<file path="config.mk">
export PLATFORM = asap7
export DESIGN_NAME = fetch_unit
export DESIGN_NICKNAME = d
export VERILOG_FILES = /design/src/rtl/fetch_unit.sv
export SDC_FILE = /design/constraint.sdc
export NUM_CORES = 1
export LEC_CHECK = 0
export ABC_AREA = 0
export ABC_CLOCK_PERIOD_IN_PS = 330
export BUFFER_PORTS_ARGS = -buffer_cell BUFx2_ASAP7_75t_R
export CAP_MARGIN = 20
export CELL_PAD_IN_SITES_DETAIL_PLACEMENT = 1
export CELL_PAD_IN_SITES_GLOBAL_PLACEMENT = 2
export CORE_ASPECT_RATIO = 0.9
export CORE_MARGIN = 1
export CORE_UTILIZATION = 30
export CORNER = BC
export CTS_CLUSTER_SIZE = 25
export DETAILED_ROUTE_END_ITERATION = 16
export PLACE_DENSITY_LB_ADDON = 0.1
export SLEW_MARGIN = 25
export SYNTH_ARGS = -nofsm -noshare
export SYNTH_HDL_FRONTEND = slang
export SYNTH_SLANG_ARGS = --single-unit
</file>
<file path="constraint.sdc">
# times in ps, capacitances in fF
create_clock -name i_clk -period 330 [get_ports i_clk]
set_input_delay 66 -clock i_clk [delete_from_list [all_inputs] [get_ports i_clk]]
set_output_delay 66 -clock i_clk [all_outputs]
set_load 1 [all_outputs]
</file>
<file path="src/rtl/fetch_unit.sv">
// Instruction fetch stage: owns the PC, reads instruction memory through a req/ready
// handshake and holds the fetched word for decode until the instruction retires.
module fetch_unit #(
    parameter logic [31:0] RESET_PC   = 32'h0000_0000,
    parameter logic [31:0] EXC_VECTOR = 32'h0000_0080
) (
    input  logic        i_clk,
    input  logic        i_rst,
    input  logic [31:0] i_nextPC,
    input  logic        i_pcsrc,
    input  logic        i_ack,
    output logic [31:0] o_imem_addr,
    output logic        o_imem_req,
    input  logic        i_imem_ready,
    input  logic [31:0] i_imem_data,
    output logic [31:0] o_instr,
    output logic [31:0] o_pc,
    output logic        o_valid,
    output logic        o_misaligned,
    output logic [31:0] o_icount
);

    typedef enum logic {FETCH, HOLD} state_t;

    state_t      state;
    logic [31:0] pc;
    logic [31:0] pc_plus4;

    assign pc_plus4    = pc + 32'd4;
    assign o_imem_addr = pc;

    // o_imem_req is a flop so it stays low through reset and rises on the first edge after.
    always_ff @(posedge i_clk or posedge i_rst) begin
        if (i_rst) begin
            state        <= FETCH;
            pc           <= {RESET_PC[31:2], 2'b00};
            o_imem_req   <= 1'b0;
            o_instr      <= 32'd0;
            o_pc         <= 32'd0;
            o_valid      <= 1'b0;
            o_misaligned <= 1'b0;
            o_icount     <= 32'd0;
        end else begin
            o_misaligned <= 1'b0;
            case (state)
                FETCH: begin
                    if (o_imem_req && i_imem_ready) begin
                        o_instr    <= i_imem_data;
                        o_pc       <= pc_plus4;
                        o_valid    <= 1'b1;
                        o_imem_req <= 1'b0;
                        state      <= HOLD;
                    end else begin
                        o_imem_req <= 1'b1;
                    end
                end
                HOLD: begin
                    if (i_ack) begin
                        o_icount   <= o_icount + 32'd1;
                        o_valid    <= 1'b0;
                        o_imem_req <= 1'b1;
                        state      <= FETCH;
                        if (!i_pcsrc) begin
                            pc <= pc_plus4;
                        end else if (i_nextPC[1:0] == 2'b00) begin
                            pc <= {i_nextPC[31:2], 2'b00};
                        end else begin
                            // Misaligned taken target traps to the exception vector.
                            pc           <= {EXC_VECTOR[31:2], 2'b00};
                            o_misaligned <= 1'b1;
                        end
                    end
                end
                default: state <= FETCH;
            endcase
        end
    end

endmodule

</file>
==> results.py, run 1 <==
metrics = {
    "outcome": {
        "status": "complete, no violations",
    },
    "power_and_ir_drop": {
        "p_leak_nw": 62.2,
        "powerDensity_nw_per_um2": 21800,
        "ir_drop_v": 0.00445,
    },
    "layout": {
        "num_antenna_cells": 0,
        "layout_commonest_cell": "BUFx2",
        "fillers": 1987,
        "final_layout_size_suffix_gt1_share_pct": 40.1,
        "num-nets-final": 1057,
        "finish.utilization_pct": 39.1,
        "syn_to_final_growth_pct": 27.7,
        "final_cell_mix": "BUFx2 (195), INVx1 (134), DFFASRHQNx1 (128), TIEHIx1 (128), AO21x1 (52)",
    },
    "timing": {
        "tightestPinTransition_ps": 155,
        "maxSlewViolCount": 0,
        "post-route-period-util_pct": 82.1,
        "grt_setup_unrepaired": "false",
        "slew-limit-headroom_pct": 51.5,
        "skew_ps": 3.74,
        "setup_viol": 0,
        "setup_tns_ps": 0,
        "finalHoldViolations": 0,
        "fmax_mhz": 3690,
        "min_period_ps": 271,
    },
    "yosys": {
        "yosys_register_bits": 128,
        "yosys_warnings": 1,
        "ys_types": 34,
        "syn_area_per_cell_um2": 0.144,
        "synthCells": 673,
        "yosysSeqAreaShare_pct": 50.2,
        "yosys-top-cells-area": "DFFASRHQNx1 (50%), XNOR2x2 (6.1%), INVx1 (6.1%)",
        "ys.flop_type": "DFFASRHQNx1",
        "netlist_area_um2": 96.7,
        "synth.top_cell.area_share_pct": 50.2,
        "yosysTopAreaCell": "DFFASRHQNx1",
        "async_reset_ff_share_pct": 100,
    },
    "cts": {
        "htree_num_levels": 4,
        "clk_pin_slew_ps": 11,
        "numCtsBuffers": 17,
        "cts_resized": 0,
        "postCtsSetupBuffers": 0,
        "cts_root_buffer": "BUFx4",
        "cts_tree": "built",
        "hold_buffers": 0,
        "clock_latency_ps": 63,
        "clock_path_buffers": 2,
        "clkSinkCount": 128,
    },
    "routing": {
        "routedWlPerCell_um": 2.25,
        "wl_m4_um": 213,
        "m3_length_um": 1110,
        "m2_length_um": 1100,
        "postRouteAntennaNets": 0,
        "via_per_inst": 6.47,
        "routed_wl_um": 2540,
        "drc": 0,
        "drtIter0Drc": 118,
        "num_vias": 7283,
        "drt_pass1_iterations": 4,
    },
    "floorplanning": {
        "core_area_um2": 315,
        "die_y_um": 19.0,
        "die_w_um": 20.9,
        "ios": 200,
        "dieArea_um2": 398,
        "initial_core_util_pct": 30.6,
        "rows": 62,
    },
    "setup_path": {
        "endpoint_kind": "register",
        "crit_required_ps": 377,
        "cp.arrival_ps": 318,
        "path_buf_inv": 0,
        "cpMostUsedCell": "OR5x1",
        "critPathLaunchType": "register",
        "critPathMaxFanout": 15,
        "slowest_delay_ps": 57,
        "path_class": "reg -> reg",
        "path_cells": "OR5x1 -> OR4x2 -> OR5x1 -> XNOR2x2 -> AO21x1",
        "cpMaxStageDelayCell": "OR4x2",
        "crit_family": "simple AND/OR/NAND/NOR gates",
    },
    "global_route": {
        "grt_overflow": 0,
        "grt.total_usage_pct": 7.75,
        "grt_max_degree": 60,
        "grt_pass1_wl_um": 3810,
        "grt_pass1_vias": 6899,
    },
    "worst_hold_path": {
        "hold_class": "in -> reg",
    },
    "placed_design": {
        "place.gp.congestion": 0.534,
        "dpl.hpwl_um": 1870,
        "port_buffers": 195,
    },
    "flow_run": {
        "maxCapViolCount": 0,
    },
}
## path summary, 6_finish.rpt
kind                       depth (start not counted)                       start                     endpoint  slack (ps)
max                                                5  o_imem_addr[2]$_DFFE_PP0P_         o_pc[20]$_DFFE_PP0P_          59
min                                                2                i_nextPC[14]  o_imem_addr[14]$_DFFE_PP0P_          19
max reg2reg                                        5  o_imem_addr[2]$_DFFE_PP0P_         o_pc[20]$_DFFE_PP0P_          59
min reg2reg                                        2    o_icount[31]$_DFFE_PP0P_     o_icount[31]$_DFFE_PP0P_          42
max in group asynchronous                          3                       i_rst          o_pc[4]$_DFFE_PP0P_         203
min in group asynchronous                          2                       i_rst       o_instr[9]$_DFFE_PP0P_          26
## synth_stat cells (13+ instances only)
library cell,number
DFFASRHQNx1,128
BUFx2,36
AND2x2,31
NOR2x1,16
OAI21x1,13
OR3x1,29
AO21x1,52
OR2x2,41
OR4x1,22
AO32x1,14
INVx1,135
XNOR2x2,37
OA21x2,42
AND3x1,14
## kinds of logic (layout without fill, tap and decap cells)
family	after synthesis	in the layout	synth area share, %
flip-flops	128	128	50.2
AND/OR/NAND/NOR	178	178	17.0
XOR/XNOR	42	42	7.03
buffers and inverters	175	373	9.24
AO/OA/AOI/OAI	148	148	16.4
other	2	132	0.0905
## per-layer routing
metal | global-route usage, % | up-vias | share of wire (%)
M5 | 2.78 | 0 | 4.4
M4 | 3.10 | 130 | 8.4
M7 | 0 | - | 0
M6 | 0 | 0 | 0
M1 | - | 2685 | -
M3 | 13.8 | 384 | 44
M2 | 18.7 | 4084 | 43
## area by class of cell
cell class	count	area, um^2	area share (%)
Clock buffer	22	4.36	3.53
Clock inverter	10	0.889	0.720
Inverter	135	5.93	4.81
Multi-Input combinational cell	368	39.2	31.7
Sequential cell	128	48.5	39.3
Tap cell	124	3.62	2.93
Tie cell	132	5.77	4.68
Timing Repair Buffer	206	15.2	12.3
## stage by stage
stage          power [mW]  hold slack, ps  instance area, um^2  cells  setup WS (ps)
2_1_floorplan        1.71            42.3                  102    803           25.9
3_3_place_gp         2.06            42.2                  118   1093           66.3
3_5_place_dp         2.06            42.6                  118   1093           65.1
4_1_cts              2.72            15.9                  123   1125           60.5
5_1_grt              2.80            15.1                  123   1125           54.0
6_report             2.69            18.6                  123   1125           59.1
## flip-flops by register name (all words and copies together) (netlist names)
name / count
o_valid: 1
o_misaligned: 1
o_icount: 32
o_imem_req: 1
o_imem_addr: 30
o_instr: 32
state: 1
o_pc: 30
## power breakdown
group	internal (mW)	switching (mW)	total (mW)
registers	0.848	0.144	0.991
logic	0.567	0.477	1.04
clock network	0.385	0.266	0.651
Power figures use the tool's default switching activity.
==> inputs of run 2 (changes only) <==
ABC_CLOCK_PERIOD_IN_PS = 220   (was 330)
clock period = 220 ps   (was 330 ps; I/O delays follow)
==> results.py, run 2 (same netlist as run 1, synthesis figures left out) <==
metrics = {
    "cts": {
        "numCtsBuffers": 17,
        "cts_root_buffer": "BUFx4",
        "clkSinkCount": 128,
        "htree_num_levels": 4,
        "clk_pin_slew_ps": 12,
        "clock_latency_ps": 63,
        "clock_path_buffers": 2,
        "cts_tree": "built",
    },
    "layout": {
        "finish.utilization_pct": 41.6,
        "final_layout_size_suffix_gt1_share_pct": 45.3,
        "layout_commonest_cell": "BUFx2",
        "num-nets-final": 1140,
        "num_antenna_cells": 0,
        "fillers": 2072,
        "largestRegisters": "o_icount: 32 flops, o_instr: 32 flops",
        "final_cell_mix": "BUFx2 (202), INVx1 (134), DFFASRHQNx1 (128), TIEHIx1 (128), BUFx3 (78)",
        "multiInputGateArea_um2": 39.5,
        "regArea_um2": 48.5,
        "syn_to_final_growth_pct": 35.8,
        "stdcell_area_um2": 131,
    },
    "routing": {
        "top_layer": "M5",
        "drc": 0,
        "wl_m4_um": 189,
        "drtIter0Drc": 135,
        "routedWlPerCell_um": 2.19,
        "m2_length_um": 1210,
        "m3_length_um": 1150,
        "num_vias": 7562,
        "via_per_inst": 6.27,
        "postRouteAntennaNets": 0,
        "routed_wl_um": 2640,
        "drt_pass1_iterations": 4,
    },
    "timing": {
        "setup_viol": 7,
        "min_period_ps": 223,
        "slew-limit-headroom_pct": 77.2,
        "maxSlewViolCount": 0,
        "grt_setup_unrepaired": "true",
        "setup_tns_ps": -11.5,
        "post-route-period-util_pct": 101,
        "tightestPinTransition_ps": 73.0,
        "fin_ws_ps": -3.13,
        "hold_slack_ps": 4.40,
        "fmax_mhz": 4480,
        "skew_ps": 4.14,
        "finalHoldViolations": 0,
    },
    "setup_path": {
        "critPathMaxFanout": 7,
        "path_class": "reg -> reg",
        "cp.arrival_ps": 270,
        "crit_required_ps": 267,
        "endpoint_kind": "register",
        "critPathLaunchType": "register",
    },
    "placed_design": {
        "dpl.hpwl_um": 1970,
        "port_buffers": 195,
        "placed_area_um2": 124,
        "place.gp.congestion": 0.542,
    },
    "floorplanning": {
        "initial_core_util_pct": 30.6,
        "ios": 200,
        "die_w_um": 20.9,
        "dieArea_um2": 398,
        "rows": 62,
        "die_y_um": 19.0,
        "core_area_um2": 315,
    },
    "global_route": {
        "grt_max_degree": 38,
        "grt_pass1_wl_um": 3950,
        "grt_overflow": 0,
        "grt.total_usage_pct": 7.97,
        "grt_pass1_vias": 7118,
    },
    "power_and_ir_drop": {
        "powerDensity_nw_per_um2": 31800,
        "ir_drop_v": 0.00693,
        "p_leak_nw": 71.6,
    },
    "worst_hold_path": {
        "hold_class": "in -> reg",
    },
    "flow_run": {
        "maxCapViolCount": 0,
    },
    "outcome": {
        "status": "complete, but fails checks",
        "violations": "setup timing",
    },
}
run 2: cell types whose count changed in the layout (fill, tap and decap cells not counted), sizes merged:
cell / before / now
INV: 145 / 143
BUF: 228 / 312
run 2: worst max-delay path: stages (launching register included):
cell and delay (ps):
DFFASRHQNx1 43, OR5x1 40, OR4x2 45, BUFx6f 21
OR3x1 24, XNOR2x2 22, AO21x1 13
run 2: where the power goes:
part / switching, mW / internal (mW)
sequential: 0.147 / 1.27
clock: 0.380 / 0.575
combinational: 0.825 / 0.985
total: 1.35 / 2.83
run 2: area by class of cell:
cell class / count / share of cell area [%]
timing repair buffer: 289 / 17.5
multi-input combinational: 368 / 30.1
sequential: 128 / 36.9
clock buffer: 23 / 3.37
inverter: 135 / 4.52
clock inverter: 8 / 0.477
tap: 124 / 2.75
tie: 132 / 4.40
run 2: metrics by stage:
step	total power, mW	instances	setup slack (ps)
floorplan	2.56	803	-11.9
global placement	3.25	1156	-12.9
detailed placement	3.25	1156	-15.5
CTS	4.22	1196	-3.94
global route	4.35	1207	-10.6
finish	4.18	1207	-3.13
run 2: path summary, 6_finish.rpt:
path	cells past startpoint	start	end	slack, ps
min in group asynchronous	3	i_rst	o_instr[3]$_DFFE_PP0P_	8
worst min-delay path	3	i_nextPC[12]	o_imem_addr[12]$_DFFE_PP0P_	4
worst min register to register	2	o_icount[31]$_DFFE_PP0P_	o_icount[31]$_DFFE_PP0P_	42
max in group asynchronous	4	i_rst	o_icount[13]$_DFFE_PP0P_	147
worst max register to register	6	o_imem_addr[6]$_DFFE_PP0P_	o_pc[18]$_DFFE_PP0P_	-3
worst max-delay path	6	o_imem_addr[6]$_DFFE_PP0P_	o_pc[18]$_DFFE_PP0P_	-3
run 2: repair_timing:
item                                    4_1_cts  5_1_grt
setup buffers                                 3       11
pin swaps                                     8       18
hold endpoints to repair                     31        0
gates resized for setup                       3        2
hold buffers                                  6        0
gates cloned                                  0        0
endpoints found under the setup margin       16       30
run 2: metal layers:
| metal | vias up | GRT usage, % |
|---|---|---|
| M7 | - | 0 |
| M6 | 0 | 0 |
| M5 | 0 | 2.39 |
| M4 | 118 | 2.73 |
| M3 | 358 | 14.2 |
| M2 | 4235 | 20.1 |
| M1 | 2851 | - |
==> inputs of run 3 (changes only) <==
ABC_AREA = 1   (was 0)
==> results.py, run 3 <==
metrics = {
    "global_route": {
        "grt.total_usage_pct": 8.38,
        "grt_overflow": 0,
        "grt_pass1_wl_um": 4440,
        "grt_pass1_vias": 7769,
        "grt_max_degree": 35,
    },
    "layout": {
        "largestRegisters": "o_icount: 32 flops, o_instr: 32 flops",
        "multiInputGateArea_um2": 49.7,
        "num-nets-final": 1256,
        "layout_commonest_cell": "BUFx2",
        "stdcell_area_um2": 142,
        "num_antenna_cells": 0,
        "fillers": 2296,
        "regArea_um2": 48.5,
        "layout.cells.non_filler": 1330,
        "finish.utilization_pct": 40.9,
        "syn_to_final_growth_pct": 33.1,
        "final_cell_mix": "BUFx2 (264), INVx1 (143), NOR2x1 (140)",
        "final_layout_size_suffix_gt1_share_pct": 33.9,
    },
    "floorplanning": {
        "ios": 200,
        "core_area_um2": 348,
        "die_y_um": 19.9,
        "initial_core_util_pct": 30.7,
        "rows": 65,
        "die_w_um": 21.9,
        "dieArea_um2": 436,
    },
    "yosys": {
        "ys_types": 30,
        "ys.flop_type": "DFFASRHQNx1",
        "yosys_warnings": 1,
        "netlist_top_cells_count": "INVx1 (144), NOR2x1 (140), DFFASRHQNx1 (128), NAND2x1 (58), AO21x1 (49)",
        "yosysTopAreaCell": "DFFASRHQNx1",
        "async_reset_ff_share_pct": 100,
        "synthCells": 774,
        "synth.top_cell.area_share_pct": 45.4,
        "yosysSeqAreaShare_pct": 45.4,
        "synth.most_common_cell": "INVx1",
        "netlist_area_um2": 107,
        "yosys_register_bits": 128,
        "syn_area_per_cell_um2": 0.138,
        "yosys-top-cells-area": "DFFASRHQNx1 (45%), NOR2x1 (11%), XOR2x2 (6.8%)",
    },
    "routing": {
        "postRouteAntennaNets": 0,
        "num_vias": 8078,
        "drc": 0,
        "drtIter0Drc": 97,
        "routed_wl_um": 2970,
        "via_per_inst": 6.07,
        "m3_length_um": 1260,
        "routedWlPerCell_um": 2.23,
        "m2_length_um": 1380,
        "drt_pass1_iterations": 3,
        "wl_m4_um": 226,
    },
    "timing": {
        "finalHoldViolations": 0,
        "setup_viol": 0,
        "hold_slack_ps": 3.87,
        "fin_ws_ps": 10.4,
        "setup_tns_ps": 0,
        "tightestPinTransition_ps": 111,
        "slew-limit-headroom_pct": 65.4,
        "skew_ps": 4.86,
        "post-route-period-util_pct": 95.3,
        "min_period_ps": 210,
        "maxSlewViolCount": 0,
        "fmax_mhz": 4770,
        "grt_setup_unrepaired": "false",
    },
    "cts": {
        "cts_tree": "built",
        "clock_latency_ps": 65,
        "cts_root_buffer": "BUFx4",
        "postCtsSetupBuffers": 0,
        "numCtsBuffers": 17,
        "clkSinkCount": 128,
        "htree_num_levels": 4,
        "clock_path_buffers": 2,
        "clk_pin_slew_ps": 14,
    },
    "setup_path": {
        "slowest_delay_ps": 48,
        "critPathMaxFanout": 4,
        "cp.arrival_ps": 166,
        "crit_required_ps": 176,
        "cpMaxStageDelayCell": "DFFASRHQNx1",
        "path_cells": "BUFx3 -> INVx1 -> BUFx2",
        "path_class": "reg -> out",
        "endpoint_kind": "output port",
        "critPathLaunchType": "register",
    },
    "placed_design": {
        "placed_area_um2": 131,
        "dpl.cell_count": 1229,
        "dpl_worst_slack_ps": 18.9,
        "place.gp.congestion": 0.565,
        "port_buffers": 195,
        "dpl.hpwl_um": 2280,
    },
    "power_and_ir_drop": {
        "ir_drop_v": 0.00821,
        "powerDensity_nw_per_um2": 32900,
        "p_leak_nw": 70.7,
        "p_total_mw": 4.68,
    },
    "flow_run": {
        "maxCapViolCount": 0,
    },
    "worst_hold_path": {
        "hold_class": "in -> reg",
    },
    "outcome": {
        "status": "complete, no violations",
    },
}
## run 3: cell types whose count changed in the layout (fill, tap and decap cells not counted), sizes merged, moves of 15 or more
cell / previous run / this run
AND3: 14 / 29
AOI21: 0 / 26
AOI22: 1 / 20
NAND2: 8 / 62
NOR2: 16 / 143
OA21: 42 / 2
OAI21: 13 / 36
OR2: 41 / 4
OR3: 30 / 0
OR4: 23 / 3
XNOR2: 41 / 0
XOR2: 1 / 46
## run 3: power by group
part	switching [mW]	leakage [nW]	total (mW)	internal, mW
clock network	0.402	4.96	1.01	0.608
registers	0.286	14.4	1.58	1.29
logic	1.12	51.3	2.09	0.967
## run 3: metal layers
metal  up-vias  global-route usage, %  share of wire [%]
M6           0                      0                  0
M1        3085                      -                  -
M2        4501                   21.0                 46
M3         371                   14.8                 42
M4         121                   3.29                7.6
M7           -                      0                  0
M5           0                   2.31                3.4
## run 3: worst paths after layout
path / startpoint / endpoint / slack, ps / cells past startpoint
setup / recovery: o_imem_addr[6]$_DFFE_PP0P_ / o_imem_addr[6] / 10 / 3
hold / removal: i_nextPC[14] / o_imem_addr[14]$_DFFE_PP0P_ / 4 / 4
setup reg to reg: o_imem_addr[3]$_DFFE_PP0P_ / o_imem_addr[24]$_DFFE_PP0P_ / 13 / 6
hold reg to reg: o_pc[31]$_DFFE_PP0P_ / o_pc[31]$_DFFE_PP0P_ / 38 / 1
max in group asynchronous: i_rst / o_instr[3]$_DFFE_PP0P_ / 134 / 4
min in group asynchronous: i_rst / o_pc[20]$_DFFE_PP0P_ / 6 / 3
## run 3: cell families after synthesis
logic type,count (synthesis),share of synthesized area [%]
AND/OR/NAND/NOR,282,24.8
buffers and inverters,175,8.03
AO/OA/AOI/OAI,141,14.7
flip-flops,128,45.4
XOR/XNOR,46,6.92
other,2,0.0819
## run 3: what timing repair did
action / CTS / global route
endpoints found under the hold margin: 68 / 6
gates resized for setup: 0 / 0
endpoints found under the setup margin: 0 / 0
hold buffers: 63 / 6
## run 3: area by class of cell
cell class	count	share of cell area (%)
clock buffer	23	3.23
clock inverter	9	0.718
inverter	149	4.66
multi-input combinational	469	35.0
sequential	128	34.1
tap	130	2.67
tie	132	4.06
timing repair buffer	290	15.6
## run 3: worst max-delay path, delay by kind of cell (launching register included)
family | cells | cell delay (ps)
DFF | 1 | 48
buffers and inverters | 3 | 52
